## config.mk

```make
export PLATFORM = ihp-sg13g2
export DESIGN_NAME = hazard_unit
export DESIGN_NICKNAME = d
export VERILOG_FILES = /design/src/rtl/hazard.sv /design/src/rtl/rv32i_types.sv /design/src/rtl/hazard_sat_counter.sv /design/src/rtl/hazard_unit.sv
export SDC_FILE = /design/constraint.sdc
export NUM_CORES = 1
export LEC_CHECK = 0
export BUFFER_PORTS_ARGS = -buffer_cell sg13g2_buf_2
export CAP_MARGIN = 10
export CORE_AREA = 20 20 83 86
export DETAILED_ROUTE_END_ITERATION = 10
export DIE_AREA = 0 0 103 106
export GPL_ROUTABILITY_DRIVEN = 1
export HOLD_SLACK_MARGIN = 0.12
export PLACE_DENSITY = 0.37
export SETUP_SLACK_MARGIN = 0.3
export SLEW_MARGIN = 25
export SYNTH_ARGS = -nofsm -noshare
export SYNTH_HDL_FRONTEND = slang
export SYNTH_SLANG_ARGS = --single-unit
```

## constraint.sdc

```tcl
create_clock -name clk -period 1.4 [get_ports clk]
set_input_delay 0 -clock clk [delete_from_list [all_inputs] [get_ports clk]]
set_output_delay 0 -clock clk [all_outputs]
set_load 0.05 [all_outputs]
```

## src/rtl/hazard.sv

```systemverilog
// hazard: state type for the hazard controller
package hazard;
  typedef enum logic {RUN, MEM_WAIT} state_t;
endpackage

```

## src/rtl/rv32i_types.sv

```systemverilog
// rv32i_types: shared RV32I register index and the control-word fields the hazard logic reads
package rv32i_types;
  typedef logic [4:0] rv32i_reg;
  typedef struct packed {
    logic read_mem;
    logic write_mem;
    logic write_reg;
  } rv32i_control_word;
endpackage

```

## src/rtl/hazard_sat_counter.sv

```systemverilog
// hazard_sat_counter: saturating event counter
module hazard_sat_counter #(
  parameter int CNT_W = 32
) (
  input  logic             clk,
  input  logic             rst_n,
  input  logic             inc,
  output logic [CNT_W-1:0] count
);
  always_ff @(posedge clk or negedge rst_n)
    if (!rst_n) count <= '0;
    else if (inc && !(&count)) count <= count + 1'b1;
endmodule

```

## src/rtl/hazard_unit.sv

```systemverilog
// hazard_unit: load-use bubble, cache-miss freeze and branch flush control; HAZARD_PERF_CNT_EN adds counters
module hazard_unit
  import rv32i_types::*;
  import hazard::*;
#(
  parameter int CNT_W = 32
) (
  input  logic              clk,
  input  logic              rst_n,
  input  rv32i_reg          rs1_id_IfId,
  input  rv32i_reg          rs2_id_IfId,
  input  rv32i_reg          rd_id_IdEx,
  input  rv32i_control_word control_word_IdEx,
  input  rv32i_control_word control_word_ExMem,
  input  logic              icache_read,
  input  logic              icache_resp,
  input  logic              dcache_resp,
  input  logic              br_taken_Ex,
  output logic              load_pc,
  output logic              load_IfId,
  output logic              load_IdEx,
  output logic              load_ExMem,
  output logic              load_MemWb,
  output logic              flush_IfId,
  output logic              flush_IdEx,
  output logic              stall_o
`ifdef HAZARD_PERF_CNT_EN
  ,
  output logic [CNT_W-1:0]  lu_cnt,
  output logic [CNT_W-1:0]  mem_cnt,
  output logic [CNT_W-1:0]  flush_cnt
`endif
);
  state_t state, state_nxt;
  logic i_done, d_done, dreq, i_wait, d_wait, mem_busy, lu_haz, unused_bits;
  assign dreq = control_word_ExMem.read_mem | control_word_ExMem.write_mem;
  assign i_wait = icache_read & ~(icache_resp | i_done);
  assign d_wait = dreq & ~(dcache_resp | d_done);
  assign mem_busy = i_wait | d_wait;
  assign lu_haz = control_word_IdEx.read_mem & control_word_IdEx.write_reg & (rd_id_IdEx != '0) &
                  (rd_id_IdEx == rs1_id_IfId | rd_id_IdEx == rs2_id_IfId);
  assign unused_bits = ^{control_word_IdEx.write_mem, control_word_ExMem.write_reg, 1'(CNT_W)};
  always_ff @(posedge clk or negedge rst_n)
    if (!rst_n) begin
      state  <= RUN;
      i_done <= 1'b0;
      d_done <= 1'b0;
    end else begin
      state  <= state_nxt;
      // an early response is held until the other side of a split miss completes
      i_done <= (i_done & ~(state == MEM_WAIT & ~mem_busy)) | (icache_read & icache_resp & d_wait);
      d_done <= (d_done & ~(state == MEM_WAIT & ~mem_busy)) | (dreq & dcache_resp & i_wait);
    end
  always_comb begin
    {load_pc, load_IfId, load_IdEx, load_ExMem, load_MemWb, flush_IfId, flush_IdEx, stall_o} = '0;
    state_nxt = mem_busy ? MEM_WAIT : RUN;
    if (!rst_n) state_nxt = RUN;
    else if (mem_busy) stall_o = 1'b1;
    else begin
      {load_pc, load_IfId} = {2{br_taken_Ex | ~lu_haz}};
      {load_IdEx, load_ExMem, load_MemWb} = '1;
      flush_IfId = br_taken_Ex;
      flush_IdEx = br_taken_Ex | lu_haz;
    end
  end
`ifdef HAZARD_PERF_CNT_EN
  hazard_sat_counter #(.CNT_W(CNT_W)) u_lu_cnt (
    .clk(clk), .rst_n(rst_n), .inc(flush_IdEx & ~flush_IfId), .count(lu_cnt));
  hazard_sat_counter #(.CNT_W(CNT_W)) u_mem_cnt (
    .clk(clk), .rst_n(rst_n), .inc(stall_o), .count(mem_cnt));
  hazard_sat_counter #(.CNT_W(CNT_W)) u_flush_cnt (
    .clk(clk), .rst_n(rst_n), .inc(flush_IfId), .count(flush_cnt));
`endif
endmodule

```

Yosys cells after proc, flatten, opt, wreduce, memory -nomap -nowiden
Index checks and enable logic that the tools add are counted.
Operators by class
  equality and inequality tests: 2
  mux-type cells: 10
  bitwise logic cells: 26
  reductions and logical operators: 1
Operators with widths (count)
  $and A1 B1 Y1: 12
  $eq A5 B5 Y1: 2
  $mux W1: 10
  $or A1 B1 Y1: 9
  $not A1 Y1: 5
  $reduce_bool A5 Y1: 1
Word-level totals
  flip-flop bits (word level): 3
  output and inout bits: 8
  word-level logic and storage cells: 42

Depth between registers and ports, before layout
Gate-level depths: netlist of the first run.
  depth in word-level cells: 9
  mapped depth: 6
  depth with buffers taken out: 5

Worst setup path before layout of the first run
No wires, ideal clock.
  path type: flip-flop to output port
  start point: register d_done
  end point: output load_pc
  arrival: 1345 ps
  slack: 55 ps
  cell stages (with the launch flop): 6
  path buffers: 1
  cells stage by stage: dfrbpq_1 -> nor2_1 -> o21ai_1 -> and3_1 -> nor2b_1 -> buf_1
Between the ends
  word-level cells in the longest chain between the ends: 6
Ends and longest elaborated chain
  from (decl): RTL line hazard_unit.sv:35  | logic i_done, d_done, dreq, i_wait, d_wait, mem_busy, lu_haz, unused_bits;
  from (signal assigned): RTL line hazard_unit.sv:52  | d_done <= (d_done & ~(state == MEM_WAIT & ~mem_busy)) | (dreq & dcache_resp & i_wait);
  $or A1 B1 Y1: RTL line hazard_unit.sv:38  | assign d_wait = dreq & ~(dcache_resp | d_done);
  $not A1 Y1: RTL line hazard_unit.sv:38
  $and A1 B1 Y1: RTL line hazard_unit.sv:38
  $or A1 B1 Y1: RTL line hazard_unit.sv:39  | assign mem_busy = i_wait | d_wait;
  $mux W1 (2 in a row)
  to (decl): RTL line hazard_unit.sv:19  | output logic load_pc,
Every way passes these cells.

Worst setup path after layout of the first run
  start point: input icache_resp
  end point: register d_done
Between the ends
  word-level cells in the longest chain between the ends: 9
Ends and longest elaborated chain
  from (decl): RTL line hazard_unit.sv:16  | input logic icache_resp,
  $or A1 B1 Y1 *: RTL line hazard_unit.sv:37  | assign i_wait = icache_read & ~(icache_resp | i_done);
  $not A1 Y1 *: RTL line hazard_unit.sv:37
  $and A1 B1 Y1 *: RTL line hazard_unit.sv:37
  $or A1 B1 Y1: RTL line hazard_unit.sv:39
  $not A1 Y1: RTL line hazard_unit.sv:52
  $and A1 B1 Y1: RTL line hazard_unit.sv:52
  $not A1 Y1: RTL line hazard_unit.sv:52
  $and A1 B1 Y1: RTL line hazard_unit.sv:52
  $or A1 B1 Y1 *: RTL line hazard_unit.sv:52
Every way passes the cells marked *; elsewhere a longest branch is shown, timed or not.

==> results of run 1 <==
per-stage QoR:
stage                     std cells  hold WS [ps]  setup WS, ps
after floorplan                  45         97.01         342.0
after global placement           74         199.2         566.9
after detailed placement         74         198.2         567.7
after CTS                        83         122.6         336.5
after global routing             84         135.4         295.8
final                            84         114.1         349.6
area by class of cell:
cell class | instances | area, sq um | share of cell area
Timing Repair Buffer | 38 | 379.2 | 0.3914
Multi-Input combinational cell | 36 | 393.7 | 0.4064
Clock inverter | 1 | 5.443 | 0.005618
Sequential cell | 3 | 147.0 | 0.1517
Clock buffer | 3 | 27.22 | 0.02809
Inverter | 3 | 16.33 | 0.01685
path summary, 6_finish.rpt:
kind	endpoint
setup / recovery	d_done
hold / removal	state
setup reg to reg	d_done
hold reg to reg	i_done
max in group asynchronous	i_done
min in group asynchronous	d_done
registers in the layout (all words and copies together), names as in the netlist:
name and flops:
state 1, i_done 1, d_done 1
layout by cell type, fill, tap and decap left out, drive strengths merged:
cell and count:
buf 36, nor3 3, xor2 10, nor2b 1
inv 4, dfrbpq 3, nand2 2, dlygate4sd3 5
and3 1, and2 2, a22oi 2, nand2b 2
o21ai 3, nor2 6, nand3 1, nor4 1
a21oi 2
logic make-up after synthesis:
family	count (synthesis)
and+or+nand+nor	19
xor gates and xnor gates	10
DFF	3
AOI/OAI and AO/OA	7
buffers and inverters	6
metal layers:
layer / part of all wire / up-vias
Metal2: 0.65 / 125
Metal4: 0.0045 / 0
Metal1: - / 226
Metal3: 0.35 / 2
Metal5: 0 / -
critical path, delay by kind of cell:
| family | cells | cell delay [ps] |
|---|---|---|
| simple gates | 2 | 150 |
| buf+inv | 3 | 820 |
| compound gates | 1 | 90 |
report_power, final:
| group | switching (mW) | internal (mW) |
|---|---|---|
| Sequential | 0.00382 | 0.132 |
| Clock | 0.0258 | 0.0438 |
| Combinational | 0.0730 | 0.0613 |
synthesized netlist by cell type:
| library cell | instances | area share |
|---|---|---|
| dfrbpq_1 | 3 | 0.26 |
| buf_1 | 3 | 0.038 |
| nor3_2 | 2 | 0.057 |
| nor4_1 | 1 | 0.019 |
| and3_1 | 1 | 0.022 |
| a22oi_1 | 2 | 0.038 |
| nor2b_1 | 1 | 0.016 |
| a21oi_1 | 2 | 0.032 |
| and2_1 | 2 | 0.032 |
| nor3_1 | 1 | 0.016 |
| o21ai_1 | 3 | 0.047 |
| inv_1 | 3 | 0.028 |
| nand3_1 | 1 | 0.016 |
| nor2_1 | 6 | 0.076 |
| nand2b_1 | 2 | 0.032 |
| xor2_1 | 10 | 0.25 |
| nand2_1 | 2 | 0.025 |
repair_timing:
item | in CTS | in global routing
endpoints found under the hold margin | 6 | 0
hold buffers | 5 | 0
setup endpoints to repair | 0 | 2
setup buffers | 0 | 1
resized for setup | 0 | 0
==> impl_metrics.csv, run 1 <==
group,metric,value,unit
grt,metal2_usage,0.06943,
clock_tree,clock_path_buffers,2,
setup_path,reg2reg_slack,470,ps
grt,grt_use_metal4,0,
die,die_area,10920,sq um
status,status,"finished clean",
die,start_util,0.1524,
setup_path,crit_fanout,3,
synthesis,synth_cells,45,
synthesis,syn_nets,72,
sta,final.period_utilization,0.7503,
setup_path,cpPeakStageDelay,380,ps
cells_and_area,drive_gt1_frac,0.4643,
setup_path,cp_slowest_cell,"dlygate4sd3_1",
setup_path,cp.required,1420,ps
cells_and_area,antenna_cells,0,
die,core_area,3774,sq um
grt,metal3_usage,0.02995,
routing,vias_per_cell,4.202,
sta,min_period,1050,ps
routing,drt-pass1-iter-count,2,
die,fp.dieH,106,um
routing,wl_per_cell,21.12,um
synthesis,yosys.cell_types.count,17,
die,num_rows,16,
routing,final_antenna_net_count,0,
synthesis,ys_ff_latch,3,
worst_hold_path,hold_depth,3,
power,leakage,178.2,nW
die,io_pins,35,
synthesis,synth_xor_area_frac,0.2524,
sta,rsz0062_at_grt,"yes",
grt,grt_max_degree,7,
routing,wl_metal3,619,um
synthesis,synthMuxAreaShare,0,
sta,slew_violations,0,
placement,hpwl,1553,um
cells_and_area,fillCellCount,280,
routing,metal2_length,1146,um
routing,num_vias,353,
placement,port_buffers,32,
setup_path,critical_path_class,"in -> reg",
die,dieWidth,103,um
grt,grt_pass1_vias,430,
setup_path,crit_start,"icache_resp",
setup_path,cp-end-kind,"flop",
cells_and_area,final_core_util,0.2567,
power,vdd_drop_max,1366,uV
grt,antenna_found_initial,0,
sta,skew,0.02995,ps
power,finalPower,0.3397,mW
grt,gr-total-overflow,0,
setup_path,r2r-start,"i_done",
worst_hold_path,hp-class,"in -> reg",
clock_tree,cts_root_buffer,"buf_2",
routing,dr_wl_metal4,8,um
clock_tree,clk_pin_slew,30,ps
placement,gp_congestion,0.5366,
sta,setup_viol,0,
setup_path,path_common_cell,"dlygate4sd3_1",
setup_path,worstSetupStartpointType,"input port",
clock_tree,htree_levels,1,
cells_and_area,fin_nets,112,
synthesis,synth_comb_area_leader,"simple AND/OR/NAND/NOR gates",
clock_tree,clock_latency,130,ps
sta,fanout_violations,0,
synthesis,syn-cell-area,575.2,sq um
clock_tree,cts_sinks,3,
setup_path,r2r_cells,4,
setup_path,cp_data_arrival_time,1070,ps
grt,grt_pass1_wl,2678,um
routing,routed_wl,1774,um
synthesis,yosys.area_share.simple,0.3092,
placement,placed_area,847.3,sq um
sta,worstMarginPinSlew,214.6,ps
flow_run,maxCapViolCount,0,
sta,fmax,0.9520,GHz
sta,finalSetupTns,0,ps
sta,hold_viol_final,0,
grt,grt-busiest-layer,"Metal2",
setup_path,cp_cell_sequence,"dlygate4sd3_1 > buf_2 > nor2_1 > nand2_1 > a22oi_1 > dlygate4sd3_1",
clock_tree,numCtsBuffers,3,
cells_and_area,stdcell_area,968.9,sq um
synthesis,ys_warn_count,1,
routing,drc,0,
sta,relSlewSlack,0.9144,
power,power_density,350.6,nW/um^2
synthesis,seq_area_frac_synth,0.2556,
routing,drt_iter0_drc,15,
grt,grtUsageTotal,0.02331,
synthesis,synth-compound-area-share,0.1166,
worst_hold_path,hp-start,"icache_read",
clock_tree,tritoncts,"built",
die,taps,0,
synthesis,syn_avg_cell_area,12.78,sq um
cells_and_area,area_growth,68.45,%
Note: power is estimated with default switching activity, not from simulation.
==> inputs of run 2 (changes only) <==
Clock period 1.4 ns to 1 ns, I/O delays scaled along.
==> run 2 against run 1 <==
Compared with the run above: register-to-register slack lost 340 ps; first-iteration DRC count is 47% lower; sequential cell count is the same; largest power group is now combinational logic; highest routed layer unchanged.
==> impl_metrics.csv, run 2 (synthesized netlist as in run 1, its figures left out) <==
group,metric,value,unit
status,status,"finished clean",
setup_path,cp.required,1000,ps
placement,hpwl,1611,um
sta,fanout_violations,0,
grt,antenna_found_initial,0,
clock_tree,clk_pin_slew,30,ps
sta,relSlewSlack,0.9431,
setup_path,cp-end-kind,"output pin",
power,finalPower,0.5480,mW
power,clockPowerShare,0.185,
routing,vias_per_cell,4.489,
sta,skew,0.8219,ps
die,start_util,0.1524,
grt,grt_max_degree,5,
routing,routed_wl,2046,um
setup_path,worstSetupStartpointType,"flop",
cells_and_area,final_core_util,0.3087,
power,power_density,470.5,nW/um^2
placement,placed_area,851.0,sq um
sta,holdWs,86.52,ps
die,core_area,3774,sq um
cells_and_area,mostFrequentLayoutCell,"buf_2",
grt,grtUsageTotal,0.02495,
clock_tree,clock_latency,130,ps
cells_and_area,area_growth,102.5,%
routing,final_antenna_net_count,0,
cells_and_area,stdcell_area,1165,sq um
sta,final.period_utilization,0.8686,
power,p_sw,0.1636,mW
cells_and_area,final_cell_mix,"28 x buf_2, 10 x xor2_1, 9 x buf_8, 9 x buf_1",
routing,drt_iter0_drc,8,
grt,grt_pass1_wl,2764,um
sta,rsz0062_at_grt,"yes",
grt,grt_pass1_vias,449,
setup_path,cp_data_arrival_time,870,ps
setup_path,cp_slowest_cell,"dfrbpq_2",
cells_and_area,antenna_cells,0,
worst_hold_path,hp-class,"in -> reg",
setup_path,cp_cell_sequence,"nor2_2 > o21ai_1 > and3_2 > nor2b_2 > buf_8",
power,p_sw_frac,0.2985,
power,seqPwrFrac,0.348,
placement,gp_congestion,0.5123,
die,fp.dieH,106,um
die,taps,0,
sta,fmax,1.151,GHz
clock_tree,cts_sinks,3,
routing,drc,0,
sta,finalSetupTns,0,ps
power,leakage,170.7,nW
setup_path,critical_path_class,"reg -> out",
die,num_rows,16,
placement,port_buffers,32,
die,die_area,10920,sq um
clock_tree,numCtsBuffers,3,
power,intPower,0.3843,mW
setup_path,crit_fanout,4,
clock_tree,htree_levels,1,
cells_and_area,fin_nets,120,
flow_run,maxCapViolCount,0,
die,dieWidth,103,um
grt,gr-total-overflow,0,
sta,worstMarginPinSlew,142.7,ps
power,combinationalPowerShare,0.467,
routing,num_vias,413,
routing,wl_per_cell,22.24,um
cells_and_area,drive_gt1_frac,0.5217,
die,io_pins,35,
sta,slew_violations,0,
sta,min_period,868.6,ps
setup_path,cpPeakStageDelay,190,ps
clock_tree,cts-hold-fix-buffers,3,
clock_tree,tritoncts,"built",
clock_tree,clock_path_buffers,2,
sta,setup_viol,0,
clock_tree,cts_root_buffer,"buf_2",
routing,drt-pass1-iter-count,2,
cells_and_area,top_regs,"d_done x1, i_done x1, state x1",
power,vdd_drop_max,4403,uV
sta,hold_viol_final,0,
## run 2: changes by cell type in the layout (fill, tap and decap cells not counted), sizes merged
| cell | change |
|---|---|
| buf | +10 |
| dlygate4sd3 | -2 |
## run 2: worst max-delay path: cells and delay by family, from the launching register on
family          cells  cell delay (ps)
simple gates        3              370
flops               1              190
buf+inv             1              110
compound gates      1               60
## run 2: final timing paths
kind,from,cells past startpoint,to,slack (ps)
worst max-delay path,d_done,5,load_IfId,130
min in group asynchronous,rst_n,2,d_done,470
worst min-delay path,icache_read,3,d_done,90
worst min register to register,state,1,i_done,290
worst max register to register,d_done,8,d_done,130
max in group asynchronous,rst_n,2,i_done,510
## run 2: layer usage
| layer | vias up | GRT usage | wire length, um |
|---|---|---|---|
| Metal2 | 168 | 0.06943 | 1306 |
| Metal4 | 0 | 0 | 9 |
| Metal3 | 4 | 0.03555 | 730 |
| Metal5 | - | 0 | 0 |
| Metal1 | 241 | - | - |
## run 2: final cells by class
type / count / area [sq um]
repair buffers: 46 / 553.4
fillers: 269 / 2609
multi-input cells: 36 / 413.7
inverters: 3 / 16.33
clock buffers: 3 / 27.22
flip-flops and latches: 3 / 148.8
clock inverters: 1 / 5.443
## run 2: what timing repair did
| action | in CTS | in global routing |
|---|---|---|
| endpoints found under the setup margin | 8 | 10 |
| hold endpoints to repair | 6 | 2 |
| gates resized for setup | 14 | 11 |
| pin swaps | 1 | 2 |
| setup buffers | 3 | 8 |
## run 2: power groups by stage
stage	Combinational (mW)	Sequential (mW)	Clock [mW]
floorplan	0.116	0.190	0
global placement	0.175	0.191	0
detailed placement	0.176	0.191	0
CTS	0.223	0.189	0.103
global route	0.273	0.192	0.113
finish	0.256	0.191	0.101
## run 2: metrics by stage
step | setup WS [ps] | cells
after CTS | 126.3 | 84
final | 131.4 | 92
after global placement | 186.2 | 74
after global routing | 60.82 | 92
after detailed placement | 182.8 | 74
after floorplan | -11.12 | 45
==> inputs of run 3 (changes only) <==
Settings changed: PLACE_DENSITY 0.37 to 0.33.
==> run 3 against run 2 <==
Compared with the run above: die area stayed put; via count unchanged; setup slack better by 5.8 ps; first-iteration DRC count stayed put.
==> impl_metrics.csv, run 3 (synthesized netlist as in run 1, its figures left out) <==
group,metric,value,unit
setup_path,reg2reg_slack,280,ps
setup_path,r2r-start,"d_done",
setup_path,cp.required,1000,ps
power,vdd_drop_max,2809,uV
placement,dp.cells,74,
die,taps,0,
sta,fanout_violations,0,
routing,final_antenna_net_count,0,
cells_and_area,final_cells,90,
sta,holdWs,120.7,ps
routing,routed_wl,2017,um
sta,final.period_utilization,0.8628,
clock_tree,clock_latency,140,ps
routing,drc,0,
setup_path,crit_path_end,"load_pc",
sta,setup_viol,0,
cells_and_area,stdcell_area,1152,sq um
setup_path,rr_endpoint,"i_done",
grt,grt_max_degree,5,
worst_hold_path,hp-start,"control_word_ExMem[1]",
clock_tree,cts_sinks,3,
clock_tree,htree_levels,1,
cells_and_area,antenna_cells,0,
worst_hold_path,hold_depth,3,
cells_and_area,mostFrequentLayoutCell,"buf_2",
die,fp.dieH,106,um
sta,fmax,1.159,GHz
placement,port_buffers,32,
clock_tree,tritoncts,"built",
clock_tree,numCtsBuffers,3,
die,io_pins,35,
sta,rsz0062_at_grt,"yes",
placement,gp_congestion,0.5252,
sta,skew,0.05761,ps
setup_path,critical_path_class,"reg -> out",
placement,pre_cts_ws,181.9,ps
die,die_area,10920,sq um
sta,finalSetupTns,0,ps
cells_and_area,area_growth,100.3,%
routing,num_vias,413,
sta,hold_viol_final,0,
setup_path,cp_cell_sequence,"nor2_2 > o21ai_1 > and3_2 > nor2b_2 > buf_8",
grt,gr-total-overflow,0,
sta,worstMarginPinSlew,132.8,ps
setup_path,crit_start,"d_done",
sta,slew_violations,0,
die,num_rows,16,
die,start_util,0.1524,
clock_tree,cts_root_buffer,"buf_2",
cells_and_area,top_regs,"d_done x1, i_done x1, state x1",
setup_path,r2r_cells,7,
die,core_area,3774,sq um
sta,min_period,862.8,ps
cells_and_area,fillCellCount,271,
setup_path,cp_data_arrival_time,860,ps
cells_and_area,final_cell_mix,"28 x buf_2, 10 x xor2_1, 9 x buf_8",
routing,vias_per_cell,4.589,
routing,drt-pass1-iter-count,4,
clock_tree,clock_path_buffers,2,
worst_hold_path,hp-class,"in -> reg",
placement,placed_area,851.0,sq um
clock_tree,clk_pin_slew,30,ps
grt,grt_pass1_vias,471,
grt,grt_pass1_wl,3060,um
sta,relSlewSlack,0.9470,
power,finalPower,0.5448,mW
die,dieWidth,103,um
status,status,"finished clean",
routing,wl_per_cell,22.41,um
cells_and_area,fin_nets,118,
placement,hpwl,1658,um
flow_run,maxCapViolCount,0,
power,power_density,472.9,nW/um^2
cells_and_area,final_core_util,0.3053,
grt,grtUsageTotal,0.02726,
setup_path,cp_slowest_cell,"dfrbpq_2",
setup_path,cpPeakStageDelay,190,ps
sta,setup_ws,137.2,ps
setup_path,crit_fanout,4,
setup_path,cp-end-kind,"output pin",
routing,drt_iter0_drc,8,
grt,antenna_found_initial,0,
setup_path,worstSetupStartpointType,"flop",
cells_and_area,drive_gt1_frac,0.5444,
power,leakage,171.6,nW
[run 3: cell types whose count changed in the layout (fill, tap and decap cells not counted), sizes merged]
| cell | delta |
|---|---|
| buf | -2 |
| dlygate4sd2 | +1 |
| dlygate4sd3 | -1 |
[run 3: worst max-delay path, delay by kind of cell (launching register included)]
family	cells	cell delay, ps
compound gates	1	50
buf+inv	1	110
flops	1	190
simple gates	3	370
[run 3: worst min path at each step]
stage                         to  slack (ps)
after floorplan           d_done         100
after global placement    d_done         210
after detailed placement   state         200
after CTS                 d_done          80
after global routing      d_done         160
final                     d_done         120
[run 3: timing repair]
item                                    4_1_cts  5_1_grt
setup buffers                                 3        6
pin swaps                                     2        4
resized for setup                            18        9
hold endpoints to repair                      6        1
hold buffers                                  2        1
endpoints found under the setup margin        8        9
[run 3: area by class of cell]
| cell class | count | area, sq um | share of cell area |
|---|---|---|---|
| repair buffers | 44 | 537.1 | 0.4661 |
| multi-input cells | 36 | 417.3 | 0.3622 |
| flip-flops and latches | 3 | 148.8 | 0.1291 |
| clock buffers | 3 | 27.22 | 0.02362 |
| inverters | 3 | 16.33 | 0.01417 |
| clock inverters | 1 | 5.443 | 0.004724 |
[run 3: layer usage]
metal,global-route usage,vias to the layer above,routed length [um]
Metal2,0.07448,172,1230
Metal5,0,-,0
Metal4,0,0,8
Metal3,0.03983,4,778
Metal1,-,237,-
[run 3: power breakdown]
group          internal, mW  switching, mW
sequential            0.185        0.00594
combinational         0.135          0.118
clock                0.0614         0.0393
